### config.mk
export PLATFORM = ihp-sg13g2
export DESIGN_NAME = serial_adder
export DESIGN_NICKNAME = d
export VERILOG_FILES = /design/src/rtl/serial_adder.sv
export SDC_FILE = /design/constraint.sdc
export NUM_CORES = 1
export LEC_CHECK = 0
export CORE_MARGIN = 20
export CORE_UTILIZATION = 40
export CTS_BUF_LIST = sg13g2_buf_16
export DETAILED_ROUTE_END_ITERATION = 16
export DONT_BUFFER_PORTS = 1
export GPL_ROUTABILITY_DRIVEN = 0
export PLACE_DENSITY = 0.65
export SLEW_MARGIN = 20
export SYNTH_ARGS = -nofsm -noshare
export SYNTH_HDL_FRONTEND = slang
export SYNTH_SLANG_ARGS = --single-unit
### constraint.sdc
create_clock -name clk -period 2 [get_ports clk]
set_clock_uncertainty 0.1 [all_clocks]
set_input_delay 0.5 -clock clk [delete_from_list [all_inputs] [get_ports clk]]
set_output_delay 0.5 -clock clk [all_outputs]
set_load 0.03 [all_outputs]
### src/rtl/serial_adder.sv
// serial_adder: bit-serial WIDTH-bit adder reusing one full-adder cell over WIDTH cycles.
// Optional SERIAL_ADDER_SUB_EN adds a sub port for a - b via a + ~b + 1.
module serial_adder #(
  parameter int WIDTH = 8
) (
  input  logic             clk,
  input  logic             rst,
  input  logic             start,
  input  logic [WIDTH-1:0] a,
  input  logic [WIDTH-1:0] b,
  input  logic             cin,
`ifdef SERIAL_ADDER_SUB_EN
  input  logic             sub,
`endif
  output logic             busy,
  output logic             done,
  output logic [WIDTH-1:0] sum,
  output logic             cout
);
  localparam int CW = $clog2(WIDTH);
  localparam logic [1:0] IDLE = 2'd0, RUN = 2'd1, DONE = 2'd2;
  localparam logic [CW-1:0] last_bit = CW'(WIDTH - 1);
  logic [1:0] state;
  logic [WIDTH-1:0] a_sh, b_sh, ws_next;
  logic [WIDTH-2:0] ws;
  logic [CW-1:0] cnt;
  logic c, s, c_next, accept, sub_i;
`ifdef SERIAL_ADDER_SUB_EN
  assign sub_i = sub;
`else
  assign sub_i = 1'b0;
`endif
  always_comb begin
    s       = a_sh[0] ^ b_sh[0] ^ c;
    c_next  = (a_sh[0] & b_sh[0]) | (c & (a_sh[0] ^ b_sh[0]));
    ws_next = {s, ws};
    accept  = start && (state == IDLE || state == DONE);
  end
  assign busy = state == RUN;
  assign done = state == DONE;
  // ws keeps only the WIDTH-1 bits already produced; the final bit joins them on the last edge
  always_ff @(posedge clk or posedge rst) begin
    if (rst) begin
      state <= IDLE;
      a_sh  <= '0;
      b_sh  <= '0;
      ws    <= '0;
      c     <= 1'b0;
      cnt   <= '0;
      sum   <= '0;
      cout  <= 1'b0;
    end else if (accept) begin
      a_sh  <= a;
      b_sh  <= sub_i ? ~b : b;
      c     <= sub_i | cin;
      cnt   <= '0;
      state <= RUN;
    end else if (state == RUN) begin
      a_sh <= a_sh >> 1;
      b_sh <= b_sh >> 1;
      c    <= c_next;
      ws   <= ws_next[WIDTH-1:1];
      cnt  <= cnt + 1'b1;
      if (cnt == last_bit) begin
        sum   <= ws_next;
        cout  <= c_next;
        state <= DONE;
      end
    end else if (state == DONE) begin
      state <= IDLE;
    end
  end
endmodule

-- Word-level counts from Yosys, hierarchy flattened
Cells that the tools add are included.
- output and inout bits: 11
- input bits: 20
- bits in registers: 38
- reduce and logical (&&, ||, !) cells: 8
- equal/unequal tests: 4
- bitwise gates (word level): 6
- add/subtract/negate cells: 1
- mux-type cells: 12
- operator list (kind ; number):
    8-bit 2-to-1 mux ; 4
    2-bit 2-to-1 mux ; 4
    3-bit 2-to-1 mux ; 2
    2-bit AND reduction ; 2
    3-bit by 1-bit adder with 3-bit output (second input constant) ; 1
    3-bit equality test (second input constant) ; 1
    3-bit by 1-bit inequality test with 1-bit output (second input constant) ; 1
    3-bit AND reduction ; 1
    3-bit nonzero test ; 1
    1-bit AND ; 2
    2-bit by 1-bit equality test with 1-bit output (second input constant) ; 1
    2-bit equality test (second input constant) ; 1
    2-bit zero test ; 1
    1-bit 2-to-1 mux ; 2
    2-bit nonzero test ; 1
    1-bit bitwise XOR ; 2
    1-bit logical AND ; 1
    1-bit logical OR ; 1
    1-bit NOT ; 1
    1-bit OR ; 1

-- Depth between registers and ports, before layout
Gate-level depths: netlist (run 1).
- word-level depth: 5
- mapped depth: 5

-- Worst setup path after synthesis (run 1)
Ideal clock, no wire load.
- path type: input to register
- start: input start
- end: register a_sh[3]
- path slack: 767 ps
- stages: 4
- buffers on the path: 1
- required time: 1776 ps
- library setup time: 124 ps
- arrival: 1010 ps
- cells stage by stage: nor2b_1 nand2b_1 buf_2 o21ai_1
- word-level cells in the longest chain between the ends: 2
- elaborated cells on any way between the ends: 3
- those cells by class: 1 x mux; 2 x reduce/logical
- RTL lines (what ; RTL line ; text):
    start: declaration ; 8 ; input logic start,
    1-bit logical AND * ; 37 ; accept = start && (state == IDLE || state == DONE);
    8-bit 2-to-1 mux or 2-bit nonzero test (tied branches) ; - ;
    end signal: assignment ; 59 ; a_sh <= a_sh >> 1;
    end: declaration ; 24 ; logic [WIDTH-1:0] a_sh, b_sh, ws_next;
Mark *: on every way between the ends. The rest lies on a longest branch, timed or not.
A chain may end at the register's enable or synchronous reset.

-- Worst setup path in the final report (run 1)
- start: register state[0]
- end: output busy
- word-level cells in the longest chain between the ends: 1
- RTL lines (what ; RTL line ; text):
    start: declaration ; 23 ; logic [1:0] state;
    start signal: assignment ; 44 ; state <= IDLE;
    start signal: assignment ; 57 ; state <= RUN;
    start signal: assignment ; 67 ; state <= DONE;
    2-bit by 1-bit equality test with 1-bit output ; 39 ; assign busy = state == RUN;
    end: declaration ; 15 ; output logic busy,
No other way between the ends.

==> results by stage, run 1 <==
Outcome:
- The flow ran to the end, and the final reports show no timing, DRC or antenna violations.

Worst setup path:
- Walking the worst path, the cells encountered are nand2b_2 -> inv_4 -> buf_1.
- The capture point of the worst reg-to-reg path is a_sh[4]$_DFFE_PP0P_.
- Setup slack on the worst reg-to-reg path comes out at 0.79 ns.
- For this run, the slowest stage of the critical path takes 0.23 ns.
- The source of the worst register-to-register timing path is state[0]$_DFFE_PP0P_.
- The worst register-to-register path has a depth of 5.
- The highest net fanout along the worst path is 8.
- The data arrival time of the worst path is 0.82 ns.
- The critical path is of the flop to output pin type.
- STA classifies the critical path endpoint as an output pin.
- Data on the critical path is required at its endpoint by 1.40 ns.
- The critical path launch point type is a flop.
- The slowest library cell on the worst path is dfrbpq_1.

Finish:
- The diode insertion count for antenna repair is 0.
- Relative to the synthesized area, the layout overhead comes to 17.17%.
- Of the cells placed in the final design, the portion with a size suffix greater than 1 is 0.06875.
- The cell area after layout is 0.003393 mm2.
- For this run, the post-layout net count is 180.

Clock network:
- The post-CTS setup buffer count is 0.
- For this design, the sink count on the clock tree is 38.
- The count of instances resized after the clock tree is built is 0.
- The post-cts hold buffer count is 0.
- TritonCTS built the clock tree.
- The clock-pin slew of the registers on the worst-case setup and hold paths is roughly 0.020 ns.
- At the later pin of the worst-skew pair, clock insertion delay measures 0.16 ns.
- The total CTS buffers is 9.
- The maximum count of clock buffers along a single path is 2.
- Clock tree synthesis selected as its root buffer the cell buf_16.
- The clock tree synthesis step divided the H-tree into 3 levels.

Logic synthesis:
- The commonest cells after synthesis are dfrbpq_1 (38), inv_1 (19), mux2_1 (17), o21ai_1 (17), a22oi_1 (14).
- In the post-synthesis netlist, the cell with the most instances is dfrbpq_1.
- The post-synthesis register bit count is 38.
- The top cell type by total area after synthesis is dfrbpq_1.
- Counting every net in the synthesized netlist gives approximately 160.
- The number of instances in the synthesized netlist is 137.
- The total standard cell area after synthesis is just under 0.003 mm2.
- The most used flip-flop cell after synthesis is dfrbpq_1.
- After synthesis, the netlist uses 21 different library cells.
- The synthesized area per cell is 21.14 um2.
- The share of synthesized area in the top cell type comes to 0.6430.
- The share of the Yosys chip area taken by registers is 0.6430.
- By area the synthesized netlist is led by dfrbpq_1 (64%), mux2_1 (11%), o21ai_1 (5.3%), a22oi_1 (5.2%), inv_1 (3.6%).
- For this run, the number of Yosys warnings is 1.

Job:
- The tool flagged a number of max-cap violations equal to 0.

Timing:
- The measured slew at the worst slew-check pin is 0.2857 ns.
- The number of max-fanout violations in the final report is 0.
- The part of the cycle the worst path needs is 0.7111.
- For this run, the top clock speed supported by timing is 0.7031 GHz.
- The worst relative slew slack is 0.8861.
- The hold violation total from the final report is 0.
- Setup violations remaining at the end of the flow were counted as 0.
- The max-slew violation count was 0.
- The minimum clock period after layout is 1.422 ns.
- Setup repair after global routing left no endpoint under its margin.
- Summed over all failing endpoints, the final setup total negative slack is 0 ns.

Global routing:
- The total routing resource utilization after global routing is 0.04414.
- For this run, global-route usage on Metal4 was measured as 0.
- The layer flagged by global routing as most heavily used is Metal2.
- The pin count of the biggest net entering global routing is 9.
- The first global-routing pass estimated 7.329 mm of wire.
- The via count of the first global-routing pass is 1095.
- The number of antenna violations at the first check in global routing is 0.
- Global routing finished with a remaining overflow of 0.
- In the global route stage, Metal3 resource usage came out at 0.07326.
- For this run, global-route usage on Metal2 was measured as 0.1074.

Floorplanning:
- After floorplanning, the core was sized to cover around 0.0067 mm2.
- During tapcell insertion the tool placed 0 well taps.
- For this design the top-level I/O count stands at 31.
- The initialized floorplan defines 21 standard-cell rows.
- The height of the chip is around 130 um.
- For this configuration, the core starts out at a cell density of 0.4318.
- The chip width is 125.1 um.
- The floorplan step defined a die boundary enclosing 0.01565 mm2.

Power:
- The worst-case IR drop observed on VDD is ~3800 uV.
- The cell leakage power is 232.3 nW.
- For this design the ratio of total power to cell area is 981.9 mW/mm2.

Placement:
- The area of placed instances is roughly 0.0030 mm2.
- The post-detailed-placement half-perimeter wirelength is between 3 and 4 mm.
- The count of input and output buffers is 0.

Drt:
- The number of detailed-route iterations in the first pass is 4.
- The total via count after detailed routing is 999.
- Using the TritonRoute via totals, the vias-per-cell ratio works out to between 6 and 7.
- After detailed routing, the wire length on Metal2 is 2.344 mm.
- The final routed DRC violation total is 0.
- The routed design uses around 2.2 mm of Metal3 wire.
- The detailed router finished its first iteration with 65 violations.
- The routed design uses 84 um of Metal4 wire.
- The number of routed nets with antenna violations is 0.
- The total wirelength of the detailed-routed design is 4.628 mm.
- Dividing the detail-routed wire length by the instance count gives 28.93 um.

Worst hold path:
- The path class of the tightest hold or removal check is flop to flop.
- The origin of the worst min-delay path is a_sh[7]$_DFFE_PP0P_.
- Along the worst hold path, the cell count comes to 2.
- The worst min-delay path endpoint is a_sh[7]$_DFFE_PP0P_.
==> routing by layer <==
| metal | vias to the layer above | share of wire |
|---|---|---|
| Metal4 | 0 | 0.018 |
| Metal5 | - | 0 |
| Metal1 | 543 | - |
| Metal3 | 18 | 0.48 |
| Metal2 | 438 | 0.51 |
==> layout by cell type (no fill, tap or decap), types with 3 or more instances in the layout <==
cell type  netlist  routed
buf_16           0       9
buf_1            4      18
dfrbpq_1        38      38
inv_1           19      21
mux2_1          17      17
nand2_1          7       7
o21ai_1         17      17
xnor2_1          3       3
a22oi_1         14      14
nor2_1           3       3
==> layout make-up <==
type                            count  area, um2
Fill cell                         359       3313
Sequential cell                    38       1862
Multi-Input combinational cell     73      867.3
Clock buffer                        9      408.2
Timing Repair Buffer               18      130.6
Inverter                           20      114.3
Clock inverter                      2      10.89
==> through the flow <==
stage	cells	utilization	total power [mW]	worst slack (ns)	hold slack, ns
final	160	0.5060	3.331	0.5777	0.1968
after global routing	160	0.5060	3.480	0.5040	0.2121
after CTS	160	0.5060	3.363	0.5504	0.1986
after detailed placement	149	0.4435	2.449	0.4984	0.1986
after global placement	149	0.4435	2.407	0.5758	0.1884
after floorplan	137	-	2.270	0.5313	0.1766
==> sequential cells by signal, indices dropped and copies added, names as in the netlist <==
| register | cells |
|---|---|
| a_sh | 8 |
| cnt | 3 |
| cout | 1 |
| c | 1 |
| ws | 7 |
| sum | 8 |
| state | 2 |
| b_sh | 8 |
==> power breakdown <==
group          internal (mW)  switching [mW]
Sequential              1.54           0.228
Combinational          0.325           0.337
Clock                  0.655           0.247
==> critical path, delay by kind of cell (launching register included) <==
family	cells	cell delay (ns)
buffers and inverters	2	0.29
AND/OR/NAND/NOR	1	0.15
flip-flops	1	0.23
==> worst max-delay path by stage <==
stage | startpoint | end | slack (ns) | cells after the start
final | state[0]$_DFFE_PP0P_ | busy | 0.58 | 3
after floorplan | rst | a_sh[0]$_DFFE_PP0P_ | 0.53 | 1
after detailed placement | start | a_sh[5]$_DFFE_PP0P_ | 0.50 | 5
after CTS | state[0]$_DFFE_PP0P_ | busy | 0.55 | 3
after global routing | state[0]$_DFFE_PP0P_ | busy | 0.50 | 3
after global placement | start | a_sh[3]$_DFFE_PP0P_ | 0.58 | 5
==> logic make-up after synthesis <==
| logic type | count (synthesis) | share of synthesized area |
|---|---|---|
| compound gates | 33 | 0.1145 |
| xor+xnor | 4 | 0.02005 |
| buf+inv | 26 | 0.05765 |
| flops | 38 | 0.6430 |
| mux | 17 | 0.1065 |
| simple gates | 19 | 0.05828 |
Power figures use the tool's default switching activity.
==> inputs of run 2 (changes only) <==
ABC_AREA = 1   (was unset)
PLACE_DENSITY = 0.67   (was 0.65)
clock period = 1.3 ns   (was 2 ns; I/O delays follow)
==> results by stage, run 2 <==
Logic synthesis:
- Among all flip-flop cells after synthesis, the most frequent one is dfrbpq_1.
- Summed over all instances, the cell type with the most area after synthesis is dfrbpq_1.
- The top cell type's share of synthesized area is 0.6346 (-0.008352).
- The commonest cells after synthesis are dfrbpq_1 (38), inv_1 (31), o21ai_1 (27), nand2_1 (21), a22oi_1 (14).
- The synthesized area per cell is 17.26 um2 (-18%).
- The part of the Yosys area used for sequential elements is 0.6346 (-0.008352).
- The distinct cell type count of the synthesized netlist is 16 (-24%).
- The number of instances in the synthesized netlist came to 170 (+24%).
- The total standard cell area after synthesis came to 0.002934 mm2 (+1.3%).
- In the post-synthesis netlist, the biggest area contributors are dfrbpq_1 (63%), o21ai_1 (8.4%), inv_1 (5.8%), nand2_1 (5.2%), a22oi_1 (5.2%).
- The most numerous cell in the Yosys netlist is dfrbpq_1.
- The post-synthesis register bit count is 38 (unchanged).
- The synthesized netlist net count came to 190 (+21%).
- The number of synthesis warnings is 1 (unchanged).

Drt:
- The number of violations reported at the end of detailed-routing iteration 0 is 53 (-18%).
- The final routed DRC violation total is 0 (unchanged).
- The total via count after detailed routing is 1196 (+20%).
- The length of routed wiring on Metal2 is 2.715 mm (+16%).
- The total length of routed Metal4 wires is 46 um (-45%).
- The number of routed nets with antenna violations is 0 (unchanged).
- The average wire per standard cell is 25.36 um (-12%).
- The average via count per standard cell is 6.133 (-1.8%).
- The total wirelength of the detailed-routed design is 4.946 mm (+6.9%).
- The number of detailed-route iterations in the first pass is 4 (unchanged).
- The highest layer touched by signal routing is Metal4.
- The Metal3 routed wirelength was 2.184 mm (-0.68%).

Job:
- The max-capacitance violation count is 0 (unchanged).

Timing:
- The top achievable clock speed is between 0.9 and 1 GHz.
- The worst relative slew slack is 0.8843 (-0.001746).
- Counting I/O delays and the setup requirement, the final critical path takes 1.110 ns.
- The max-slew violation count is 0 (unchanged).
- The final-layout setup total negative slack is 0 ns (unchanged).
- The measured slew at the worst slew-check pin was 0.2901 ns (+0.004378 ns).
- Setup repair after global routing left no endpoint under its margin.
- The part of the cycle the worst path needs is 0.8538.
- The hold violation total from the final report is 0 (unchanged).
- The number of endpoints failing setup at the final stage was 0 (unchanged).
- The number of max-fanout violations in the final report is 0 (unchanged).

Placement:
- The count of input and output buffers is 0 (unchanged).
- The cell count after placement is 184 (+23%).
- The area of placed instances is 0.003016 mm2 (+1.4%).
- The post-detailed-placement half-perimeter wirelength is 3.813 mm (+7.3%).

Clock network:
- The CTS sink count came to 38 (unchanged).
- The total CTS buffers is 9 (unchanged).
- The maximum level of the CTS H-tree is 3 (unchanged).
- The post-CTS setup buffer count was 0 (unchanged).
- The clock latency of the later-clocked register in the worst-skew pair is 0.16 ns (about the same).
- The tree is rooted in a buf_16.
- The post-cts hold buffer count is 0 (unchanged).
- The clock-pin slew of the registers on the worst-case setup and hold paths is 0.02 ns (about the same).
- The clock tree from TritonCTS is built.
- The maximum count of clock buffers along a single path is 2 (unchanged).
- The count of instances resized after the clock tree is built is 0 (unchanged).

Finish:
- In the final layout, the registers with the most flip-flops are a_sh (8), b_sh (8), sum (8).
- The final net count was 215 (+19%).
- The ratio of cells with drive above 1 in the final layout is 0.08205 (+0.01330).
- The growth of design area from synthesis to finish is 17.07% (about the same).
- The library cell used most frequently in the layout, excluding fill and tap cells, is dfrbpq_1.
- The cell area after layout is 0.003435 mm2 (+1.2%).
- The number of non-filler instances in the completed layout came to 195 (+22%).
- The diode insertion count for antenna repair is 0 (unchanged).
- The post-layout utilization of the core was 0.5064 (about the same).
- In the layout the commonest cells are dfrbpq_1 (38), inv_1 (33), o21ai_1 (27), nand2_1 (21), buf_1 (19).

Global routing:
- The total routing resource utilization after global routing is 0.04654 (+0.002400).
- The via count of the first global-routing pass is 1237 (+13%).
- The number of antenna violations at the first check in global routing is 0 (unchanged).
- The sum of overflow across all layers after global routing came to 0 (unchanged).
- The pin count of the biggest net entering global routing is 9 (unchanged).
- The first-pass GRT wire length is 7.992 mm (+9.0%).

Worst setup path:
- The critical path launch point type is a flop.
- The worst register-to-register path begins at state[0]$_DFFE_PP0P_.
- The worst endpoint required time is 0.88 ns (-0.52 ns).
- The cell depth of the worst flop-to-flop path was 5 (unchanged).
- The worst setup slack for register-to-register paths came to 0.19 ns (-0.60 ns).
- The capturing element type of the critical path is an output pin.
- The highest net fanout along the worst path is 7 (-1).
- The capture point of the worst reg-to-reg path is sum[3]$_DFFE_PP0P_.
- The critical path is of the flop to output pin type.
- The data arrival time of the worst path is 0.68 ns (-0.14 ns).

Power:
- The internal power consumption is 3.654 mW (+45%).
- The overall power of the completed layout was 4.946 mW (+48%).
- The total power divided by cell area is 1440 mW/mm2 (+47%).
- The cell leakage power is 227.4 nW (-2.1%).
- The peak supply drop is 8746 uV (+130%).
- The combinational share of power came to 0.186 (-0.012).
- The switching power as a share of total power is 0.2612 (+0.01776).
- The net switching power was 1.292 mW (+59%).
- The share of power burned in registers is 0.536 (+0.005).
- The proportion of power drawn by the clock network was 0.278 (+0.007).

Floorplanning:
- The die footprint is 0.01579 mm2 (+0.89%).
- The initial cell density of the core is 0.4326 (+0.0007662).
- The core area is 0.006782 mm2 (+1.1%).
- The chip width is 125.6 um (+0.44%).
- The height of the chip is 125.6 um (+0.44%).
- The top-level I/O count is 31 (unchanged).
- The well-tap cell count was 0 (unchanged).
- The row count was 21 (unchanged).

Worst hold path:
- The worst hold path depth is 2 (unchanged).
- The class of the tightest hold or removal check is primary input to flop.
- For hold timing, the worst endpoint is a_sh[7]$_DFFE_PP0P_.
- The worst hold path begins at a[7].

Outcome:
- The flow ran to the end, and the final reports show no timing, DRC or antenna violations.
## run 2: cell types whose count changed in the layout (fill, tap and decap cells not counted), moves of 8 or more
| cell | change |
|---|---|
| a21oi_1 | +9 |
| inv_1 | +12 |
| mux2_1 | -17 |
| nand2_1 | +14 |
| nor2_1 | +8 |
| o21ai_1 | +10 |
## run 2: logic make-up (layout without fill, tap and decap cells)
| family | Yosys count | in the layout | synth area share |
|---|---|---|---|
| AO/OA/AOI/OAI | 50 | 50 | 0.1631 |
| flip-flops | 38 | 38 | 0.6346 |
| buffers and inverters | 38 | 63 | 0.08288 |
| AND/OR/NAND/NOR | 44 | 44 | 0.1194 |
## run 2: how the worst max path moves through the flow
stage          depth (start not counted)                 start  slack (ns)                  end
3_3_place_gp                           5  state[0]$_DFFE_PP0P_        0.24   sum[1]$_DFFE_PP0P_
4_1_cts                                2  state[0]$_DFFE_PP0P_        0.18                 busy
5_1_grt                                5  state[0]$_DFFE_PP0P_        0.11   sum[3]$_DFFE_PP0P_
6_report                               2  state[0]$_DFFE_PP0P_        0.19                 busy
2_1_floorplan                          1                   rst       0.006  a_sh[0]$_DFFE_PP0P_
3_5_place_dp                           5  state[0]$_DFFE_PP0P_        0.21   sum[3]$_DFFE_PP0P_
## run 2: power groups by stage
| stage | clock (mW) | combinational [mW] | sequential (mW) |
|---|---|---|---|
| floorplan | 0 | 0.705 | 2.60 |
| global placement | 0 | 0.857 | 2.66 |
| detailed placement | 0 | 0.916 | 2.67 |
| CTS | 1.39 | 0.928 | 2.67 |
| global route | 1.43 | 1.06 | 2.70 |
| finish | 1.37 | 0.921 | 2.65 |
## run 2: per-stage QoR
step / setup WS (ns) / hold slack (ns)
after floorplan: 0.006267 / 0.1679
after global placement: 0.2427 / 0.1797
after detailed placement: 0.2116 / 0.1836
after CTS: 0.1823 / 0.1649
after global routing: 0.1102 / 0.1622
final: 0.1901 / 0.1762
## run 2: cell type report
cell class,count,area (um2)
fill,397,3348
sequential,38,1862
multi-input combinational,94,829.2
clock buffer,9,408.2
inverter,33,186.9
timing repair buffer,19,137.9
clock inverter,2,10.89
## run 2: worst max-delay path, cell delays in order (launching register included)
cell      delay [ns]
dfrbpq_1        0.23
nand2_2         0.14
inv_2           0.16
## run 2: routing by layer
metal | vias to the layer above | GRT usage
Metal4 | 0 | 0
Metal2 | 538 | 0.1162
Metal3 | 17 | 0.07503
Metal5 | - | 0
Metal1 | 641 | -
==> inputs of run 3 (changes only) <==
--- a/config.mk
+++ b/config.mk
@@ -7,4 +7,5 @@
 export LEC_CHECK = 0
 export ABC_AREA = 1
+export CAP_MARGIN = 5
 export CORE_MARGIN = 20
 export CORE_UTILIZATION = 40
@@ -14,4 +15,5 @@
 export GPL_ROUTABILITY_DRIVEN = 0
 export PLACE_DENSITY = 0.67
+export RECOVER_POWER = 25
 export SLEW_MARGIN = 20
 export SYNTH_ARGS = -nofsm -noshare
==> constraint.sdc (replaced) <==
create_clock -name clk -period 1.3 [get_ports clk]
set_clock_uncertainty 0.1 [all_clocks]
set_input_delay 0 -clock clk [delete_from_list [all_inputs] [get_ports clk]]
set_output_delay 0 -clock clk [all_outputs]
set_load 0.03 [all_outputs]
==> results by stage, run 3 (synthesis gave the netlist of run 2 again) <==
Worst setup path:
- The data arrival time of the worst path is 0.96 ns (+0.28 ns).
- Among all stages on the critical path, the largest delay is contributed by dfrbpq_1.
- The total buffers and inverters traversed by the critical path was 2 (+1).
- The worst endpoint required time came to 1.21 ns (+0.33 ns).
- The critical path launch point type is a flop.
- The setup path with the least slack is of type flop to flop.
- The signal on the critical path passes through nand2_2 -> inv_2 -> buf_1 -> a22oi_1 -> o21ai_1.
- The highest net fanout along the worst path is 7 (unchanged).
- The worst setup path is captured at a flop.
- The largest stage delay on the critical path is 0.23 ns (about the same).
- Grouping stages by cell kind, the critical path spends the most delay in buffers and inverters.

Clock network:
- The maximum count of clock buffers along a single path is 2 (unchanged).
- The clock latency of the later-clocked register in the worst-skew pair came to 0.16 ns (about the same).
- The count of instances resized after the clock tree is built is 0 (unchanged).
- The total CTS buffers is 9 (unchanged).
- The clock-pin slew of the registers on the worst-case setup and hold paths is 0.02 ns (about the same).
- The cell chosen for the clock root is buf_16.
- The clock tree from TritonCTS is built.
- The maximum level of the CTS H-tree came to 3 (unchanged).
- The CTS sink count came to 38 (unchanged).

Timing:
- The measured slew at the worst slew-check pin is 0.2956 ns (+0.005558 ns).
- The minimum clock period after layout is 1.043 ns (-0.06652 ns).
- The final-layout setup total negative slack is 0 ns (unchanged).
- The top achievable clock speed is 0.9584 GHz (+6.4%).
- The max-slew violation count came to 0 (unchanged).
- The number of max-fanout violations in the final report is 0 (unchanged).
- The part of the cycle the worst path needs is 0.8026 (-0.05117).
- The post-route worst setup slack is 0.2566 ns (+0.06652 ns).
- The hold violation total from the final report is 0 (unchanged).
- The number of endpoints failing setup at the final stage came to 0 (unchanged).
- Setup repair after global routing left no endpoint under its margin.
- The worst relative slew slack is 0.8821 (-0.002217).

Finish:
- From synthesis to final layout, the design area changed by 26.41%.
- The diode insertion count for antenna repair is 0 (unchanged).
- The post-layout utilization of the core was 0.5468 (+0.04039).
- The ratio of cells with drive above 1 in the final layout is 0.08095 (-0.001099).
- The number of fill cells is 369 (-7.1%).
- The most common cell after layout, fill and taps aside is dfrbpq_1.
- The final net count came to 230 (+7.0%).
- Leaving out fill and tap cells, the most frequent cells in the layout are dfrbpq_1 (38), inv_1 (33), o21ai_1 (27), nand2_1 (21), dlygate4sd3_1 (18).
- The number of non-filler instances in the completed layout is 210 (+7.7%).
- In the final layout, the registers with the most flip-flops are a_sh (8), b_sh (8), sum (8).

Floorplanning:
- The core area is 0.006782 mm2 (unchanged).
- The top-level I/O count is 31 (unchanged).
- The initial cell density of the core came to 0.4326 (unchanged).
- The height of the chip is 125.6 um (unchanged).
- The die footprint is 0.01579 mm2 (unchanged).
- The row count is 21 (unchanged).
- The chip width came to 125.6 um (unchanged).
- The well-tap cell count is 0 (unchanged).

Drt:
- The total via count after detailed routing was 1251 (+4.6%).
- The Metal3 routed wirelength is 2.282 mm (+4.5%).
- The final routed DRC violation total is 0 (unchanged).
- The number of violations reported at the end of detailed-routing iteration 0 is 113 (+110%).
- The total length of routed Metal4 wires came to 119 um (+160%).
- The average wire per standard cell is 24.21 um (-4.5%).
- The number of routed nets with antenna violations came to 0 (unchanged).
- The average via count per standard cell came to 5.957 (-2.9%).
- The number of detailed-route iterations in the first pass came to 4 (unchanged).
- The length of routed wiring on Metal2 is 2.683 mm (-1.2%).
- The total wirelength of the detailed-routed design is 5.085 mm (+2.8%).

Worst hold path:
- The min-delay analysis places its worst path in the category primary input to flop.

Global routing:
- The via count of the first global-routing pass is 1306 (+5.6%).
- The number of antenna violations at the first check in global routing was 0 (unchanged).
- The pin count of the biggest net entering global routing came to 9 (unchanged).
- The first-pass GRT wire length is 8.157 mm (+2.1%).
- The sum of overflow across all layers after global routing came to 0 (unchanged).
- The total routing resource utilization after global routing was 0.04796 (+0.001420).

Placement:
- The count of input and output buffers is 0 (unchanged).
- The post-detailed-placement half-perimeter wirelength is 3.573 mm (-6.3%).
- The worst slack after detailed placement is 0.2795 ns (+0.06789 ns).
- The cell count after placement was 181 (-1.6%).

Power:
- The total power divided by cell area is 1347 mW/mm2 (-6.5%).
- The overall power of the completed layout is 4.996 mW (+1.0%).
- The peak supply drop is 8637 uV (-1.2%).
- The cell leakage power is 219.3 nW (-3.6%).

Outcome:
- The flow ran to the end, and the final reports show no timing, DRC or antenna violations.

Job:
- The max-capacitance violation count came to 0 (unchanged).
run 3: routing by layer:
| metal | GRT usage | part of all wire | vias up |
|---|---|---|---|
| Metal2 | 0.1227 | 0.53 | 554 |
| Metal5 | 0 | 0 | - |
| Metal3 | 0.07412 | 0.45 | 33 |
| Metal1 | - | - | 664 |
| Metal4 | 0.001194 | 0.023 | 0 |
run 3: stage by stage:
stage | hold slack (ns) | instance area, um2
after floorplan | -0.0006092 | 2934
after global placement | 0.003815 | 2996
after detailed placement | 0.006552 | 2996
after CTS | 0.002696 | 3709
after global routing | 0.02010 | 3709
final | 0.003179 | 3709
run 3: timing repair:
action,in CTS,in global routing
hold buffers,18,0
endpoints found under the hold margin,19,0
setup buffers,0,0
run 3: path summary, 6_finish.rpt:
kind                                      start                  end  slack (ns)  depth (start not counted)
min                                       start        c$_DFFE_PP0P_       0.003                          4
max reg2reg                state[0]$_DFFE_PP0P_  a_sh[2]$_DFFE_PP0P_        0.26                          5
min reg2reg                   ws[2]$_DFFE_PP0P_    ws[2]$_DFFE_PP0P_        0.19                          2
max in group asynchronous                   rst  b_sh[7]$_DFFE_PP0P_        0.78                          2
max                        state[0]$_DFFE_PP0P_  a_sh[2]$_DFFE_PP0P_        0.26                          5
min in group asynchronous                   rst     cout$_DFFE_PP0P_        0.03                          1
run 3: layout make-up:
class,instances,area [um2],share of cell area
multi-input combinational,94,829.2,0.2236
inverter,33,186.9,0.05039
clock buffer,9,408.2,0.1101
timing repair buffer,34,411.9,0.1111
sequential,38,1862,0.5020
clock inverter,2,10.89,0.002935
run 3: where the power goes:
part | switching [mW] | total, mW | internal (mW)
clock network | 0.379 | 1.39 | 1.01
registers | 0.315 | 2.65 | 2.33
logic | 0.621 | 0.960 | 0.339
total | 1.31 | 5.00 | 3.68
run 3: tightest hold or removal path, stage by stage:
cell,delay [ns]
inv_1,0.03
nor2_2,0.07
a21oi_1,0.09
nand2_1,0.04
